File: config.mk
export PLATFORM = asap7
export DESIGN_NAME = wishbone_arbiter
export DESIGN_NICKNAME = d
export VERILOG_FILES = /design/src/rtl/wishbone_arbiter_pkg.sv /design/src/rtl/wishbone_arbiter_timeout_counter.sv /design/src/rtl/wishbone_arbiter.sv
export SDC_FILE = /design/constraint.sdc
export NUM_CORES = 1
export LEC_CHECK = 0
export BUFFER_PORTS_ARGS = -buffer_cell BUFx2_ASAP7_75t_R
export CAP_MARGIN = 25
export CORE_MARGIN = 1
export CORE_UTILIZATION = 48
export CORNER = WC
export CTS_CLUSTER_SIZE = 40
export DETAILED_ROUTE_END_ITERATION = 10
export PLACE_DENSITY = 0.78
export SYNTH_ARGS = -nofsm -noshare
export SYNTH_HDL_FRONTEND = slang
export SYNTH_SLANG_ARGS = --single-unit
File: constraint.sdc
# times in ps, capacitances in fF
create_clock -name clk_i -period 380 [get_ports clk_i]
set_input_delay 76 -clock clk_i [delete_from_list [all_inputs] [get_ports clk_i]]
set_output_delay 76 -clock clk_i [all_outputs]
set_load 0.5 [all_outputs]
File: src/rtl/wishbone_arbiter_pkg.sv
// Shared bus widths, FSM state type and default ACK timeout for the arbiter.
package wishbone_arbiter_pkg;

  localparam int unsigned WB_ADR_W        = 16;
  localparam int unsigned WB_DAT_W        = 8;
  localparam int unsigned TIMEOUT_DEFAULT = 16;
  localparam int unsigned TMO_CNT_W       = 16;

  typedef enum logic [1:0] {
    ST_IDLE  = 2'd0,
    ST_CYCLE = 2'd1,
    ST_DONE  = 2'd2
  } wb_state_e;

  // One-hot grant vector for a requester index.
  function automatic logic [1:0] owner_onehot(input logic owner);
    return owner ? 2'b10 : 2'b01;
  endfunction

endpackage

File: src/rtl/wishbone_arbiter_timeout_counter.sv
// ACK timeout counter: cleared outside CYCLE, counts CYCLE cycles without ACK,
// hit when the count reaches TIMEOUT-1. TIMEOUT=0 forces hit low.
module wb_timeout_counter
  import wishbone_arbiter_pkg::*;
#(
  parameter int unsigned TIMEOUT = TIMEOUT_DEFAULT
) (
  input  logic clk_i,
  input  logic rst_i,
  input  logic clr_i,
  input  logic en_i,
  output logic hit_o
);

  localparam logic                 TMO_ON = (TIMEOUT != 0);
  localparam logic [TMO_CNT_W-1:0] LAST   = TMO_CNT_W'(TIMEOUT - 1);

  logic [TMO_CNT_W-1:0] cnt_q, cnt_d;

  // Next count: clear has priority over increment.
  always_comb begin
    cnt_d = cnt_q;
    if (clr_i) begin
      cnt_d = '0;
    end else if (en_i) begin
      cnt_d = cnt_q + 1'b1;
    end
  end

  // Count register.
  always_ff @(posedge clk_i or negedge rst_i) begin
    if (!rst_i) begin
      cnt_q <= '0;
    end else begin
      cnt_q <= cnt_d;
    end
  end

  assign hit_o = TMO_ON && (cnt_q == LAST);

endmodule

File: src/rtl/wishbone_arbiter.sv
// Two-requester round-robin Wishbone classic single-cycle bus controller.
module wishbone_arbiter
  import wishbone_arbiter_pkg::*;
#(
  parameter int unsigned TIMEOUT = TIMEOUT_DEFAULT
) (
  input  logic                clk_i,
  input  logic                rst_i,
  input  logic                m0_rd,
  input  logic                m0_wr,
  input  logic [WB_ADR_W-1:0] m0_adr,
  input  logic [WB_DAT_W-1:0] m0_dat_i,
  output logic [WB_DAT_W-1:0] m0_dat_o,
  output logic                m0_done,
  output logic                m0_err,
  input  logic                m1_rd,
  input  logic                m1_wr,
  input  logic [WB_ADR_W-1:0] m1_adr,
  input  logic [WB_DAT_W-1:0] m1_dat_i,
  output logic [WB_DAT_W-1:0] m1_dat_o,
  output logic                m1_done,
  output logic                m1_err,
  input  logic                ack_i,
  input  logic [WB_DAT_W-1:0] dat_i,
  output logic [WB_DAT_W-1:0] dat_o,
  output logic [WB_ADR_W-1:0] adr_o,
  output logic                we_o,
  output logic                stb_o,
  output logic                cyc_o,
  output logic [1:0]          gnt_o
);

  wb_state_e           state_q, state_d;
  logic                cyc_q, cyc_d;
  logic                stb_q, stb_d;
  logic                we_q, we_d;
  logic [WB_ADR_W-1:0] adr_q, adr_d;
  logic [WB_DAT_W-1:0] wdat_q, wdat_d;
  logic [1:0]          gnt_q, gnt_d;
  logic                last_q, last_d;
  logic [1:0]          done_q, done_d;
  logic [1:0]          err_q, err_d;
  logic [WB_DAT_W-1:0] rdat0_q, rdat0_d;
  logic [WB_DAT_W-1:0] rdat1_q, rdat1_d;
  logic [1:0]          req;
  logic                pick;
  logic                tmo_hit;

  wb_timeout_counter #(
    .TIMEOUT (TIMEOUT)
  ) u_tmo (
    .clk_i (clk_i),
    .rst_i (rst_i),
    .clr_i (state_q != ST_CYCLE),
    .en_i  ((state_q == ST_CYCLE) && !ack_i),
    .hit_o (tmo_hit)
  );

  // Round-robin pick: a lone requester wins, contention goes to the one not served last.
  always_comb begin
    req = {m1_rd | m1_wr, m0_rd | m0_wr};
    if (&req) begin
      pick = ~last_q;
    end else begin
      pick = req[1];
    end
  end

  // Next-state and registered-output logic; CYCLE owner is gnt_q[1].
  always_comb begin
    state_d = state_q;
    cyc_d   = cyc_q;
    stb_d   = stb_q;
    we_d    = we_q;
    adr_d   = adr_q;
    wdat_d  = wdat_q;
    gnt_d   = gnt_q;
    last_d  = last_q;
    done_d  = '0;
    err_d   = '0;
    rdat0_d = rdat0_q;
    rdat1_d = rdat1_q;
    unique case (state_q)
      ST_IDLE: begin
        if (|req) begin
          state_d = ST_CYCLE;
          cyc_d   = 1'b1;
          stb_d   = 1'b1;
          gnt_d   = owner_onehot(pick);
          last_d  = pick;
          if (pick) begin
            adr_d  = m1_adr;
            wdat_d = m1_dat_i;
            we_d   = m1_wr;
          end else begin
            adr_d  = m0_adr;
            wdat_d = m0_dat_i;
            we_d   = m0_wr;
          end
        end
      end
      ST_CYCLE: begin
        if (ack_i || tmo_hit) begin
          state_d = ST_DONE;
          cyc_d   = 1'b0;
          stb_d   = 1'b0;
          we_d    = 1'b0;
          gnt_d   = '0;
          if (ack_i) begin
            done_d[gnt_q[1]] = 1'b1;
            if (!we_q) begin
              if (gnt_q[1]) begin
                rdat1_d = dat_i;
              end else begin
                rdat0_d = dat_i;
              end
            end
          end else begin
            err_d[gnt_q[1]] = 1'b1;
          end
        end
      end
      ST_DONE: begin
        state_d = ST_IDLE;
      end
      default: begin
        state_d = ST_IDLE;
      end
    endcase
  end

  // State and output registers; async reset drops the bus immediately.
  always_ff @(posedge clk_i or negedge rst_i) begin
    if (!rst_i) begin
      state_q <= ST_IDLE;
      cyc_q   <= 1'b0;
      stb_q   <= 1'b0;
      we_q    <= 1'b0;
      adr_q   <= '0;
      wdat_q  <= '0;
      gnt_q   <= '0;
      last_q  <= 1'b1;
      done_q  <= '0;
      err_q   <= '0;
      rdat0_q <= '0;
      rdat1_q <= '0;
    end else begin
      state_q <= state_d;
      cyc_q   <= cyc_d;
      stb_q   <= stb_d;
      we_q    <= we_d;
      adr_q   <= adr_d;
      wdat_q  <= wdat_d;
      gnt_q   <= gnt_d;
      last_q  <= last_d;
      done_q  <= done_d;
      err_q   <= err_d;
      rdat0_q <= rdat0_d;
      rdat1_q <= rdat1_d;
    end
  end

  assign cyc_o    = cyc_q;
  assign stb_o    = stb_q;
  assign we_o     = we_q;
  assign adr_o    = adr_q;
  assign dat_o    = wdat_q;
  assign gnt_o    = gnt_q;
  assign m0_done  = done_q[0];
  assign m1_done  = done_q[1];
  assign m0_err   = err_q[0];
  assign m1_err   = err_q[1];
  assign m0_dat_o = rdat0_q;
  assign m1_dat_o = rdat1_q;

endmodule
File: asap7_excerpts/config.mk
# From asap7/config.mk (excerpt)
# The design's config.mk overrides what is set with ?=.
export DONT_USE_CELLS          = *x1p*_ASAP7* *xp*_ASAP7*
export DONT_USE_CELLS          += SDF* ICG*
export PLACE_DENSITY ?= 0.60
export MIN_ROUTING_LAYER       ?= M2
export MIN_CLK_ROUTING_LAYER   ?= M4
export MAX_ROUTING_LAYER       ?= M7
File: asap7_excerpts/tech.lef
# From asap7/lef/asap7_tech_1x_201209.lef (excerpt)
LAYER M1
  TYPE ROUTING ;
  DIRECTION VERTICAL ;
  PITCH 0.036 ;
  WIDTH 0.018 ;
END M1
LAYER M2
  TYPE ROUTING ;
  DIRECTION HORIZONTAL ;
  WIDTH 0.018 ;
  PITCH 0.045 0.036 ;
END M2
LAYER M3
  TYPE ROUTING ;
  DIRECTION VERTICAL ;
  PITCH 0.036 ;
  WIDTH 0.018 ;
END M3
LAYER M4
  TYPE ROUTING ;
  DIRECTION HORIZONTAL ;
  PITCH 0.048 ;
  WIDTH 0.024 ;
END M4
LAYER M5
  TYPE ROUTING ;
  DIRECTION VERTICAL ;
  PITCH 0.048 ;
  WIDTH 0.024 ;
END M5
LAYER M6
  TYPE ROUTING ;
  DIRECTION HORIZONTAL ;
  PITCH 0.064 ;
  WIDTH 0.032 ;
END M6
LAYER M7
  TYPE ROUTING ;
  DIRECTION VERTICAL ;
  PITCH 0.064 ;
  WIDTH 0.032 ;
  TYPE ROUTING ;
  DIRECTION VERTICAL ;
END M7
# From asap7/lef/asap7sc7p5t_28_R_1x_220121a.lef (excerpt)
SITE asap7sc7p5t
  CLASS CORE ;
  SIZE 0.054 BY 0.270 ;
END asap7sc7p5t
File: asap7_excerpts/setRC.tcl
# From asap7/setRC.tcl (excerpt)
# kohm/um and fF/um, for estimates until the routed wires are extracted.
set_layer_rc -layer M2 -resistance 4.62311E-02 -capacitance 1.84542E-01
set_layer_rc -layer M3 -resistance 3.63251E-02 -capacitance 1.53955E-01
set_layer_rc -layer M4 -resistance 2.03083E-02 -capacitance 1.89434E-01
set_layer_rc -layer M5 -resistance 1.93005E-02 -capacitance 1.71593E-01
set_layer_rc -layer M6 -resistance 1.18619E-02 -capacitance 1.76146E-01
set_layer_rc -layer M7 -resistance 1.25311E-02 -capacitance 1.47030E-01
set_wire_rc -signal -resistance 3.23151E-02 -capacitance 1.73323E-01
set_wire_rc -clock -resistance 5.13971E-02 -capacitance 1.44549E-01
File: asap7_excerpts/cells.lib
/* Parts of the Liberty data used for synthesis and timing (excerpt, values as in the source). It
   holds, for a selection of cell families, the type with the most total area after synthesis of the
   first run. It also covers part of the worst setup path after synthesis of the first run. Some of
   that path's arcs have their delay table, in full. Further tables are examples, with their first
   few index points only. All files have the units and conditions of the first. Everything else is
   left out. */
/* asap7/lib/NLDM/asap7sc7p5t_OA_RVT_SS_nldm_211120.lib.gz */
library (asap7sc7p5t_OA_RVT_SS_nldm_211120) {
  delay_model : table_lookup;
  capacitive_load_unit (1,ff);
  leakage_power_unit : "1pW";
  time_unit : "1ps";
  voltage_unit : "1V";
  nom_temperature : 100;
  nom_voltage : 0.63;
  operating_conditions (PVT_0P63V_100C) {
    process : 1;
    temperature : 100;
    voltage : 0.63;
  }
  power_lut_template (power_template_7x7_x1) {
    variable_1 : input_transition_time;
    variable_2 : total_output_net_capacitance;
  }
  cell (OA21x2_ASAP7_75t_R) {
    area : 0.10206;
    leakage_power () {
      value : 2495.68;
    }
    pin (Y) {
      direction : output;
      function : "(A1 * B) + (A2 * B)";
      internal_power () {
        related_pin : "B";
        when : "(!A1 * A2)";
        rise_power (power_template_7x7_x1) {
          index_1 ("5, 10, 20");
          index_2 ("1.44, 2.88, 5.76");
          values ( \
            "0.137654, 0.143701, 0.149335", \
            "0.135728, 0.141562, 0.147293", \
            "0.132475, 0.137758, 0.143481" \
          );
        }
      }
    }
    pin (A1) {
      direction : input;
      capacitance : 0.513005;
    }
    pin (A2) {
      direction : input;
      capacitance : 0.542924;
    }
    pin (B) {
      direction : input;
      capacitance : 0.531608;
    }
  }
}
/* asap7/lib/NLDM/asap7sc7p5t_SEQ_RVT_SS_nldm_220123.lib */
library (asap7sc7p5t_SEQ_RVT_SS_nldm_220123) {
  lu_table_template (delay_template_7x7) {
    variable_1 : input_net_transition;
    variable_2 : total_output_net_capacitance;
  }
  power_lut_template (passive_power_template_7x1) {
    variable_1 : input_transition_time;
  }
  cell (DFFASRHQNx1_ASAP7_75t_R) {
    area : 0.37908;
    leakage_power () {
      value : 4004.39;
    }
    pin (QN) {
      direction : output;
      function : "IQN";
      timing () {
        related_pin : "CLK";
        timing_sense : non_unate;
        timing_type : rising_edge;
        cell_fall (delay_template_7x7) {
          index_1 ("5, 10, 20, 40, 80, 160, 320");
          index_2 ("0.72, 1.44, 2.88, 5.76, 11.52, 23.04, 46.08");
          values ( \
            "80.3453, 89.6984, 103.894, 124.444, 157.11, 215.258, 327.35", \
            "82.1774, 91.5516, 105.75, 126.286, 158.988, 217.08, 329.112", \
            "85.879, 95.2297, 109.433, 129.978, 162.66, 220.817, 332.963", \
            "92.7843, 102.134, 116.347, 136.878, 169.595, 227.733, 339.94", \
            "103.8, 113.186, 127.4, 147.952, 180.674, 238.76, 350.848", \
            "119.48, 128.851, 143.06, 163.615, 196.357, 254.443, 366.515", \
            "141.763, 151.05, 165.217, 185.76, 218.484, 276.574, 388.898" \
          );
        }
      }
    }
    pin (CLK) {
      direction : input;
      capacitance : 0.433982;
      internal_power () {
        when : "(!D * !RESETN * !SETN * !QN)";
        rise_power (passive_power_template_7x1) {
          index_1 ("5, 10");
          values ( \
            "0.212268, 0.210696" \
          );
        }
      }
    }
    pin (D) {
      direction : input;
      capacitance : 0.527811;
    }
    pin (RESETN) {
      direction : input;
      capacitance : 0.704025;
    }
    pin (SETN) {
      direction : input;
      capacitance : 1.02641;
    }
    ff (IQN,IQNN) {
      clear : "!SETN";
      clocked_on : "CLK";
      next_state : "!D";
      preset : "!RESETN";
    }
  }
}
/* asap7/lib/NLDM/asap7sc7p5t_SIMPLE_RVT_SS_nldm_211120.lib.gz */
library (asap7sc7p5t_SIMPLE_RVT_SS_nldm_211120) {
  lu_table_template (delay_template_7x7_x1) {
    variable_1 : input_net_transition;
    variable_2 : total_output_net_capacitance;
  }
  cell (AND2x4_ASAP7_75t_R) {
    area : 0.1458;
    pin (Y) {
      direction : output;
      function : "(A * B)";
      timing () {
        related_pin : "B";
        timing_sense : positive_unate;
        timing_type : combinational;
        cell_rise (delay_template_7x7_x1) {
          index_1 ("5, 10, 20, 40, 80, 160, 320");
          index_2 ("2.88, 5.76, 11.52, 23.04, 46.08, 92.16, 184.32");
          values ( \
            "26.8267, 32.4582, 42.4142, 61.3211, 98.4375, 172.419, 320.212", \
            "28.371, 33.9928, 43.9533, 62.8167, 99.9406, 173.908, 321.657", \
            "31.7077, 37.3114, 47.2811, 66.1384, 103.271, 177.245, 324.986", \
            "37.8685, 43.4613, 53.421, 72.3077, 109.435, 183.454, 331.225", \
            "46.6679, 52.425, 62.5623, 81.5753, 118.725, 192.673, 340.453", \
            "58.7975, 64.7971, 75.0238, 94.0764, 131.304, 205.325, 353.032", \
            "74.5627, 81.2622, 91.7229, 110.684, 147.715, 221.954, 369.944" \
          );
        }
      }
    }
    pin (A) {
      direction : input;
      capacitance : 0.952813;
    }
    pin (B) {
      direction : input;
      capacitance : 0.914873;
    }
  }
  cell (NAND2x1_ASAP7_75t_R) {
    area : 0.08748;
    leakage_power () {
      value : 1019.9;
    }
    pin (Y) {
      direction : output;
      function : "(!A) + (!B)";
    }
    pin (A) {
      direction : input;
      capacitance : 0.924899;
    }
    pin (B) {
      direction : input;
      capacitance : 0.924444;
    }
  }
  cell (OR4x1_ASAP7_75t_R) {
    area : 0.10206;
    pin (Y) {
      direction : output;
      function : "(A) + (B) + (C) + (D)";
      timing () {
        related_pin : "C";
        timing_sense : positive_unate;
        timing_type : combinational;
        cell_fall (delay_template_7x7_x1) {
          index_1 ("5, 10, 20, 40, 80, 160, 320");
          index_2 ("0.72, 1.44, 2.88, 5.76, 11.52, 23.04, 46.08");
          values ( \
            "55.8305, 62.1563, 72.2673, 88.9718, 118.536, 174.891, 286.385", \
            "56.8317, 63.1459, 73.2411, 89.9646, 119.531, 175.885, 287.384", \
            "58.7006, 65.0076, 75.1061, 91.827, 121.428, 177.756, 289.253", \
            "62.1578, 68.4598, 78.5703, 95.2756, 124.853, 181.19, 292.716", \
            "68.5641, 74.97, 85.1382, 101.969, 131.607, 187.915, 299.43", \
            "77.4539, 84.1589, 94.863, 112.248, 142.525, 199.155, 310.546", \
            "92.0786, 99.2649, 110.555, 128.498, 159.276, 216.44, 328.729" \
          );
        }
      }
    }
    pin (A) {
      direction : input;
      capacitance : 0.553988;
    }
    pin (B) {
      direction : input;
      capacitance : 0.50988;
    }
    pin (C) {
      direction : input;
      capacitance : 0.505853;
    }
    pin (D) {
      direction : input;
      capacitance : 0.524946;
    }
  }
}
Cells and area after synthesis of the first run, for the excerpt's cell types.
Cells by type: DFFASRHQNx1 (count 67, area 25.398 µm²); OA21x2 (count 34, area 3.470 µm²); NAND2x1 (count 39, area 3.412 µm²); OR4x1 (count 4, area 0.408 µm²); AND2x4 (count 1, area 0.146 µm²); other types (23) (count 218, area 18.415 µm²); total (count 363, area 51.249 µm²).

Worst setup path after synthesis of the first run, arc by arc. OpenSTA, ideal clock, no wires.

Kind: register to register. Clock arrival at the launching flip-flop: 0.0 ps.

Arc by arc: DFFASRHQNx1 (arc CLK->QN, transitions rise->fall, input slew 0.0 ps, output load 3.84 fF, cell delay 108.9 ps); OR5x1 (arc A->Y, transitions fall->fall, input slew 69.0 ps, output load 0.59 fF, cell delay 70.8 ps); BUFx3 (arc A->Y, transitions fall->fall, input slew 25.2 ps, output load 5.37 fF, cell delay 40.2 ps); OR4x1 (arc C->Y, transitions fall->fall, input slew 25.3 ps, output load 2.27 fF, cell delay 71.7 ps); XOR2x2 (arc B->Y, transitions fall->rise, input slew 38.9 ps, output load 0.91 fF, cell delay 57.4 ps); AND2x4 (arc B->Y, transitions rise->rise, input slew 17.3 ps, output load 0.53 fF, cell delay 26.2 ps).

Data arrival time: 375.1 ps. Required time: 346.6 ps. Setup slack: -28.5 ps.

==> impl_metrics.json, run 1 <==
{
  "synth_top_area_cell": "DFFASRHQNx1",
  "core_area_um2": 102,
  "yosys_warnings": 1,
  "dp_worst_setup_slack_ps": 4.49,
  "cts.reportedPaths.clkPinSlew_ps": 50,
  "row_count": 37,
  "max_freq_mhz": 2710,
  "synth_top_cells_by_count": "DFFASRHQNx1, INVx1, NAND2x1",
  "slew_headroom": 0.579,
  "grt_pass1_vias": 3915,
  "post-route-min-period_ps": 369,
  "cp-start-kind": "flop",
  "h-tree-depth": 3,
  "dieArea_um2": 152,
  "rrSetupSlack_ps": 11,
  "design_power_total_mw": 0.739,
  "cts_made_buffers": 9,
  "ys_seq_area_frac": 0.496,
  "drt.antenna.violating_nets": 0,
  "place_congestion": 0.557,
  "p_leak_nw": 635,
  "rr_startpoint": "u_tmo.cnt_q[3]",
  "vias": 3992,
  "syn_to_final_growth_pct": 30.8,
  "worst_pin_slew_ps": 135,
  "synth_ff_type": "DFFASRHQNx1",
  "rsz0062_at_grt": "false",
  "drtIter0Drc": 147,
  "path_max_fanout": 8,
  "synth_top_area_frac": 0.496,
  "slowest_stage": "DFFASRHQNx1",
  "drive_gt1_frac": 0.428,
  "synth.avg_cell_area_um2": 0.141,
  "drc": 0,
  "crit_arrival_ps": 456,
  "rr_endpoint": "u_tmo.cnt_q[13]",
  "status": "finished clean",
  "ios": 112,
  "synth.most_common_cell": "DFFASRHQNx1",
  "fin_worst_skew_ps": 10.3,
  "die_h_um": 12.3,
  "grt_max_degree": 42,
  "seqCellArea_um2": 25.4,
  "reg2reg_depth": 5,
  "nNetsFinal": 627,
  "fp.dieW_um": 12.3,
  "fin_crit_sh": 0.972,
  "fillers": 566,
  "p_per_area_nw_per_um2": 11000,
  "crit_required_ps": 466,
  "dpl.cell_count": 619,
  "hp-class": "in -> async",
  "cap_violations": 0,
  "wl_mm": 1.07,
  "n_antenna_cell": 0,
  "clock_latency_ps": 94,
  "grt_first_pass_wirelength_mm": 1.75,
  "dpl.hpwl_um": 821,
  "fin_ws_ps": 10.5,
  "clock-sinks": 67,
  "drt_first_pass_iters": 4,
  "wl_per_cell_um": 1.67,
  "clk_path_buf_depth": 2,
  "max_stage_delay_ps": 100,
  "worst-setup-path-type": "reg -> reg",
  "peakVddDrop_uv": 4720,
  "netlist_instances": 363,
  "cp_cell_sequence": "OR5x1 -> BUFx3 -> OR2x2 -> BUFx2 -> OA211x2",
  "initial_utilization": 0.500,
  "drv_slew": 0,
  "multi_input_area_um2": 21.3,
  "syn_area_um2": 51.2,
  "setup_violations": 0,
  "hold_viol_final": 0,
  "layoutNonFillerInstCount": 642,
  "async_flop_share": 1.00,
  "vias_per_cell": 6.22,
  "tritoncts": "built",
  "fin_hold_ws_ps": 8.14,
  "root_buffer": "BUFx2",
  "synth_area_leaders": "DFFASRHQNx1, OA21x2, NAND2x1",
  "ys_ff_latch": 67,
  "portBuffers": 111,
  "yosysUniqueCellTypes": 28,
  "grt_use_total": 0.0885,
  "end_kind": "flop",
  "gr-total-overflow": 0
}
layout make-up:
cell class / instances / share of cell area
flip-flops and latches: 67 / 0.379
clock buffers: 12 / 0.0185
tie cells: 67 / 0.0437
well taps: 74 / 0.0322
clock inverters: 3 / 0.00348
inverters: 53 / 0.0348
multi-input cells: 214 / 0.317
repair buffers: 152 / 0.171
flip-flops by register name (all words and copies together), names as in the netlist:
register,flops
adr_o,16
dat_o,8
done_q,2
err_q,2
gnt_o,2
last_q,1
m0_dat_o,8
m1_dat_o,8
state_q,2
stb_o,1
u_tmo.cnt_q,16
we_o,1
layout by cell type, fill, tap and decap left out, types with 5 or more instances in the layout:
cell,n
BUFx2,150
DFFASRHQNx1,67
NAND2x1,39
TIEHIx1,67
OAI21x1,11
OA21x2,34
OR3x1,9
NOR2x1,13
AND4x1,5
AO21x1,35
AND3x1,13
BUFx3,7
OA211x2,26
AND2x2,5
INVx1,52
report_power, final:
group / switching [mW] / internal (mW)
clock network: 0.0561 / 0.0456
logic: 0.162 / 0.196
registers: 0.0421 / 0.237
kinds of logic after synthesis:
group / count (synthesis) / share of synthesized area
compound gates: 112 / 0.228
xor+xnor: 3 / 0.00939
buf+inv: 81 / 0.0888
flops: 67 / 0.496
other cells: 1 / 0.000853
simple gates: 99 / 0.177
per-layer routing:
layer / vias up / wire length, um / global-route usage
M1: 1543 / - / -
M2: 2093 / 372 / 0.196
M3: 273 / 511 / 0.168
M4: 83 / 104 / 0.0238
M5: 0 / 82 / 0.0506
M6: 0 / 0 / 0
M7: - / 0 / 0
worst max path at each step:
stage	slack [ps]	end	start
after global placement	9	u_tmo.cnt_q[13]	ack_i
after detailed placement	4	u_tmo.cnt_q[13]	ack_i
after CTS	10	gnt_o[1]	gnt_o[1]
final	11	u_tmo.cnt_q[13]	u_tmo.cnt_q[3]
after floorplan	-28	u_tmo.cnt_q[9]	u_tmo.cnt_q[0]
after global routing	2	u_tmo.cnt_q[13]	u_tmo.cnt_q[3]
metrics by stage:
stage	TNS [ps]	util	cell area (um2)
2_1_floorplan	-80.6	-	54.2
3_3_place_gp	0	0.634	65.0
3_5_place_dp	0	0.634	65.0
4_1_cts	0	0.650	66.6
5_1_grt	0	0.654	67.0
6_report	0	0.654	67.0
critical path: cells and delay by family, from the launching register on:
family / cells / cell delay [ps]
flops: 1 / 100
compound gates: 1 / 48
buf+inv: 2 / 81
simple gates: 2 / 133
timing repair:
action / 4_1_cts / 5_1_grt
gates resized for setup: 0 / 1
endpoints found under the hold margin: 25 / 9
endpoints found under the setup margin: 1 / 1
setup buffers: 1 / 0
hold buffers: 1 / 6
(Power assumes the default switching activity.)
==> run 2, diff against run 1 <==
- CORE_UTILIZATION: 48 -> 54
- PLACE_DENSITY: 0.78 -> 0.83
- clock period: 380 -> 400 ps (I/O delays scaled with it)
==> impl_metrics.json, run 2 (same netlist as run 1, synthesis figures left out) <==
{
  "worst-setup-path-type": "reg -> reg",
  "cts_made_buffers": 9,
  "dp_worst_setup_slack_ps": 8.58,
  "cts.reportedPaths.clkPinSlew_ps": 54,
  "reg2reg_depth": 5,
  "post-route-min-period_ps": 381,
  "clock_latency_ps": 94,
  "fin_worst_skew_ps": 9.25,
  "crit_required_ps": 466,
  "min_delay_path_depth": 2,
  "root_buffer": "BUFx2",
  "holdCritStartpoint": "dat_i[6]",
  "drtIter0Drc": 103,
  "vias": 3987,
  "setup_violations": 0,
  "grt_pass1_vias": 3869,
  "fin_ws_ps": 19.0,
  "grt_max_degree": 31,
  "hold_viol_final": 0,
  "end_kind": "flop",
  "crit_arrival_ps": 447,
  "p_per_area_nw_per_um2": 10600,
  "rrSetupSlack_ps": 19,
  "tritoncts": "built",
  "grt_use_total": 0.0967,
  "fp.dieW_um": 11.7,
  "drt_first_pass_iters": 4,
  "ios": 112,
  "path_max_fanout": 8,
  "most-common-layout-cells": "BUFx2, DFFASRHQNx1, TIEHIx1",
  "worst_pin_slew_ps": 144,
  "holdPathEnd": "m0_dat_o[6]",
  "gr-total-overflow": 0,
  "row_count": 35,
  "place_congestion": 0.542,
  "final_common_cell": "BUFx2",
  "max_freq_mhz": 2630,
  "nNetsFinal": 617,
  "portBuffers": 111,
  "clk_path_buf_depth": 2,
  "fin_crit_sh": 0.952,
  "h-tree-depth": 3,
  "n_antenna_cell": 0,
  "cap_violations": 0,
  "p_leak_nw": 619,
  "design_power_total_mw": 0.702,
  "cp-start-kind": "flop",
  "drt.antenna.violating_nets": 0,
  "drv_slew": 0,
  "dpl.hpwl_um": 812,
  "setup_tns_ps": 0,
  "hp-class": "in -> reg",
  "rr_endpoint": "u_tmo.cnt_q[14]",
  "slew_headroom": 0.549,
  "status": "finished clean",
  "initial_utilization": 0.561,
  "drc": 0,
  "wl_per_cell_um": 1.69,
  "rsz0062_at_grt": "false",
  "core_area_um2": 91.3,
  "drive_gt1_frac": 0.419,
  "wl_mm": 1.06,
  "clock-sinks": 67,
  "placement.cell_area_um2": 64.4,
  "fin_hold_ws_ps": 8.36,
  "rr_startpoint": "u_tmo.cnt_q[2]",
  "syn_to_final_growth_pct": 28.9,
  "vias_per_cell": 6.34,
  "die_h_um": 11.7,
  "grt_first_pass_wirelength_mm": 1.74,
  "dieArea_um2": 138,
  "stdcell_area_um2": 66.1,
  "peakVddDrop_uv": 4390
}
==> run 2: cell types whose count changed in the layout (fill, tap and decap cells not counted) <==
cell    previous run  this run
BUFx6f             4         2
BUFx2            150       141
BUFx5              0         1
INVx3              2         3
BUFx8              1         0
INVx5              0         1
==> run 2: what timing repair did <==
| item | CTS | global route |
|---|---|---|
| hold endpoints to repair | 27 | 1 |
| setup buffers | 0 | 1 |
| hold buffers | 1 | 1 |
| endpoints found under the setup margin | 0 | 1 |
| gates resized for setup | 0 | 1 |
==> run 2: routing by layer <==
layer	share of wire	global-route usage	up-vias	wire length [um]
M7	0	0	-	0
M6	0	0	0	0
M5	0.068	0.0475	0	72
M4	0.12	0.0304	73	123
M3	0.48	0.188	271	505
M2	0.34	0.212	2119	360
M1	-	-	1524	-
==> run 2: metrics by stage <==
| step | std cells | util |
|---|---|---|
| global placement | 610 | 0.705 |
| detailed placement | 610 | 0.705 |
| CTS | 627 | 0.722 |
| floorplan | 429 | - |
| global route | 629 | 0.723 |
| finish | 629 | 0.723 |
==> run 2: cell type report <==
class	instances	area, um2
Clock buffer	11	1.06
Clock inverter	5	0.408
Fill cell	526	25.3
Inverter	53	2.33
Multi-Input combinational cell	214	21.3
Sequential cell	67	25.4
Tap cell	70	2.04
Tie cell	67	2.93
Timing Repair Buffer	142	10.6
==> run 2: power by group <==
group | switching (mW) | internal, mW | leakage (nW)
logic | 0.153 | 0.186 | 440
registers | 0.0414 | 0.225 | 156
clock network | 0.0566 | 0.0391 | 23.3
total | 0.251 | 0.450 | 619
==> run 2: critical path, cell delays in order, from the launching register on <==
cell         delay (ps)
DFFASRHQNx1         104
OR5x1                78
BUFx2                50
OR2x2                57
OAI21x1              22
OA211x2              41
==> run 2: worst max path at each step <==
stage                               from         endpoint  slack [ps]  cells past startpoint
after global routing            gnt_o[1]         gnt_o[1]          12                      3
after floorplan           u_tmo.cnt_q[0]   u_tmo.cnt_q[9]          -9                      5
after detailed placement           ack_i  u_tmo.cnt_q[15]           9                      6
final                     u_tmo.cnt_q[2]  u_tmo.cnt_q[14]          19                      5
after CTS                       gnt_o[1]         gnt_o[1]           1                      3
after global placement             ack_i  u_tmo.cnt_q[15]          14                      6
==> run 3, diff against run 2 <==
- BUFFER_PORTS_ARGS: -buffer_cell BUFx2_ASAP7_75t_R -> -buffer_cell BUFx4_ASAP7_75t_R
==> impl_metrics.json, run 3 (same netlist as run 1, synthesis figures left out) <==
{
  "status": "finished clean",
  "dr_wl_m3_um": 487,
  "grt_use_total": 0.0963,
  "place_congestion": 0.554,
  "peakVddDrop_uv": 4660,
  "placement.cell_area_um2": 67.7,
  "slowest_stage": "DFFASRHQNx1",
  "rsz0062_at_grt": "false",
  "gr-total-overflow": 0,
  "path_max_fanout": 8,
  "p_comb_frac": 0.513,
  "worst-setup-path-type": "reg -> reg",
  "path_buf_inv": 1,
  "p_per_area_nw_per_um2": 10600,
  "slew_headroom": 0.445,
  "tritoncts": "built",
  "hold_viol_final": 0,
  "grt_max_degree": 45,
  "vias_per_cell": 6.29,
  "clockPowerShare": 0.120,
  "portBuffers": 111,
  "ios": 112,
  "nNetsFinal": 617,
  "cp-start-kind": "flop",
  "wl_m4_um": 120,
  "vias": 3957,
  "drv_slew": 0,
  "p_switching_mw": 0.255,
  "n_antenna_cell": 0,
  "cts_made_buffers": 9,
  "crit_arrival_ps": 452,
  "cts.reportedPaths.clkPinSlew_ps": 61,
  "hp-class": "in -> reg",
  "drive_gt1_frac": 0.417,
  "clock_latency_ps": 96,
  "syn_to_final_growth_pct": 34.8,
  "wl_m2_um": 358,
  "drt.antenna.violating_nets": 0,
  "path_delay_family": "simple AND/OR/NAND/NOR gates",
  "core_area_um2": 91.3,
  "p_sw_frac": 0.350,
  "cap_violations": 0,
  "seqPwrFrac": 0.367,
  "grt_pass1_vias": 3841,
  "p_leak_nw": 697,
  "clock-sinks": 67,
  "min_delay_path_depth": 2,
  "top_layer": "M5",
  "setup_violations": 0,
  "cp_cell_sequence": "OR5x1 -> BUFx2 -> OR2x2 -> OAI21x1 -> AND3x1",
  "max_stage_delay_ps": 104,
  "row_count": 35,
  "fin_crit_sh": 0.956,
  "stdcell_area_um2": 69.1,
  "die_h_um": 11.7,
  "dieArea_um2": 138,
  "wl_per_cell_um": 1.65,
  "crit_required_ps": 469,
  "reg2reg_depth": 5,
  "fin_util": 0.757,
  "grt_first_pass_wirelength_mm": 1.74,
  "final_common_cell": "BUFx4",
  "worst_pin_slew_ps": 178,
  "root_buffer": "BUFx2",
  "wl_mm": 1.04,
  "intPower_mw": 0.474,
  "fin_worst_skew_ps": 10.9,
  "most-common-layout-cells": "BUFx4, DFFASRHQNx1, TIEHIx1",
  "drc": 0,
  "cts_resized": 0,
  "fp.dieW_um": 11.7,
  "dpl.hpwl_um": 816,
  "crit_cells": 5,
  "clk_path_buf_depth": 2,
  "initial_utilization": 0.561,
  "drtIter0Drc": 170,
  "max_freq_mhz": 2610,
  "end_kind": "flop",
  "fillers": 508,
  "post-route-min-period_ps": 382,
  "h-tree-depth": 3,
  "drt_first_pass_iters": 4
}
run 3: power groups by stage:
| stage | Combinational, mW | Clock (mW) | Sequential [mW] |
|---|---|---|---|
| floorplan | 0.245 | 0 | 0.267 |
| global placement | 0.369 | 0 | 0.272 |
| detailed placement | 0.373 | 0 | 0.273 |
| CTS | 0.377 | 0.0881 | 0.268 |
| global route | 0.395 | 0.0932 | 0.272 |
| finish | 0.374 | 0.0876 | 0.268 |
run 3: through the flow:
stage                     power [mW]  std cells  setup WS, ps  hold slack (ps)  setup TNS, ps
final                          0.730        629          17.6             15.0              0
after global routing           0.760        629          7.20             5.48              0
after CTS                      0.733        628          19.3             2.10              0
after detailed placement       0.646        611         0.474             86.0              0
after global placement         0.641        611          6.40             84.7              0
after floorplan                0.512        429         -8.52             37.2          -9.58
run 3: repair_timing:
| action | 4_1_cts | 5_1_grt |
|---|---|---|
| endpoints found under the hold margin | 0 | 4 |
| hold buffers | 0 | 1 |
| endpoints found under the setup margin | 1 | 0 |
| setup buffers | 1 | 0 |
run 3: area by class of cell:
type / instances / area (um2) / share of cell area
repair buffers: 142 / 13.9 / 0.201
inverters: 53 / 2.32 / 0.0335
clock buffers: 9 / 0.656 / 0.00949
multi-input cells: 214 / 21.3 / 0.308
flip-flops and latches: 67 / 25.4 / 0.368
clock inverters: 7 / 0.642 / 0.00928
tie cells: 67 / 2.93 / 0.0424
well taps: 70 / 2.04 / 0.0295
run 3: layer usage:
| layer | vias to the layer above | track usage |
|---|---|---|
| M7 | - | 0 |
| M6 | 0 | 0 |
| M5 | 0 | 0.0451 |
| M4 | 73 | 0.0322 |
| M3 | 256 | 0.184 |
| M2 | 2104 | 0.216 |
| M1 | 1524 | - |
run 3: final timing paths:
| path | start | to | slack [ps] |
|---|---|---|---|
| max reg2reg | u_tmo.cnt_q[3] | u_tmo.cnt_q[15] | 18 |
| max | u_tmo.cnt_q[3] | u_tmo.cnt_q[15] | 18 |
| min reg2reg | gnt_o[0] | gnt_o[0] | 85 |
| min in group asynchronous | rst_i | dat_o[0] | 18 |
| max in group asynchronous | rst_i | adr_o[9] | 235 |
| min | dat_i[6] | m0_dat_o[6] | 15 |
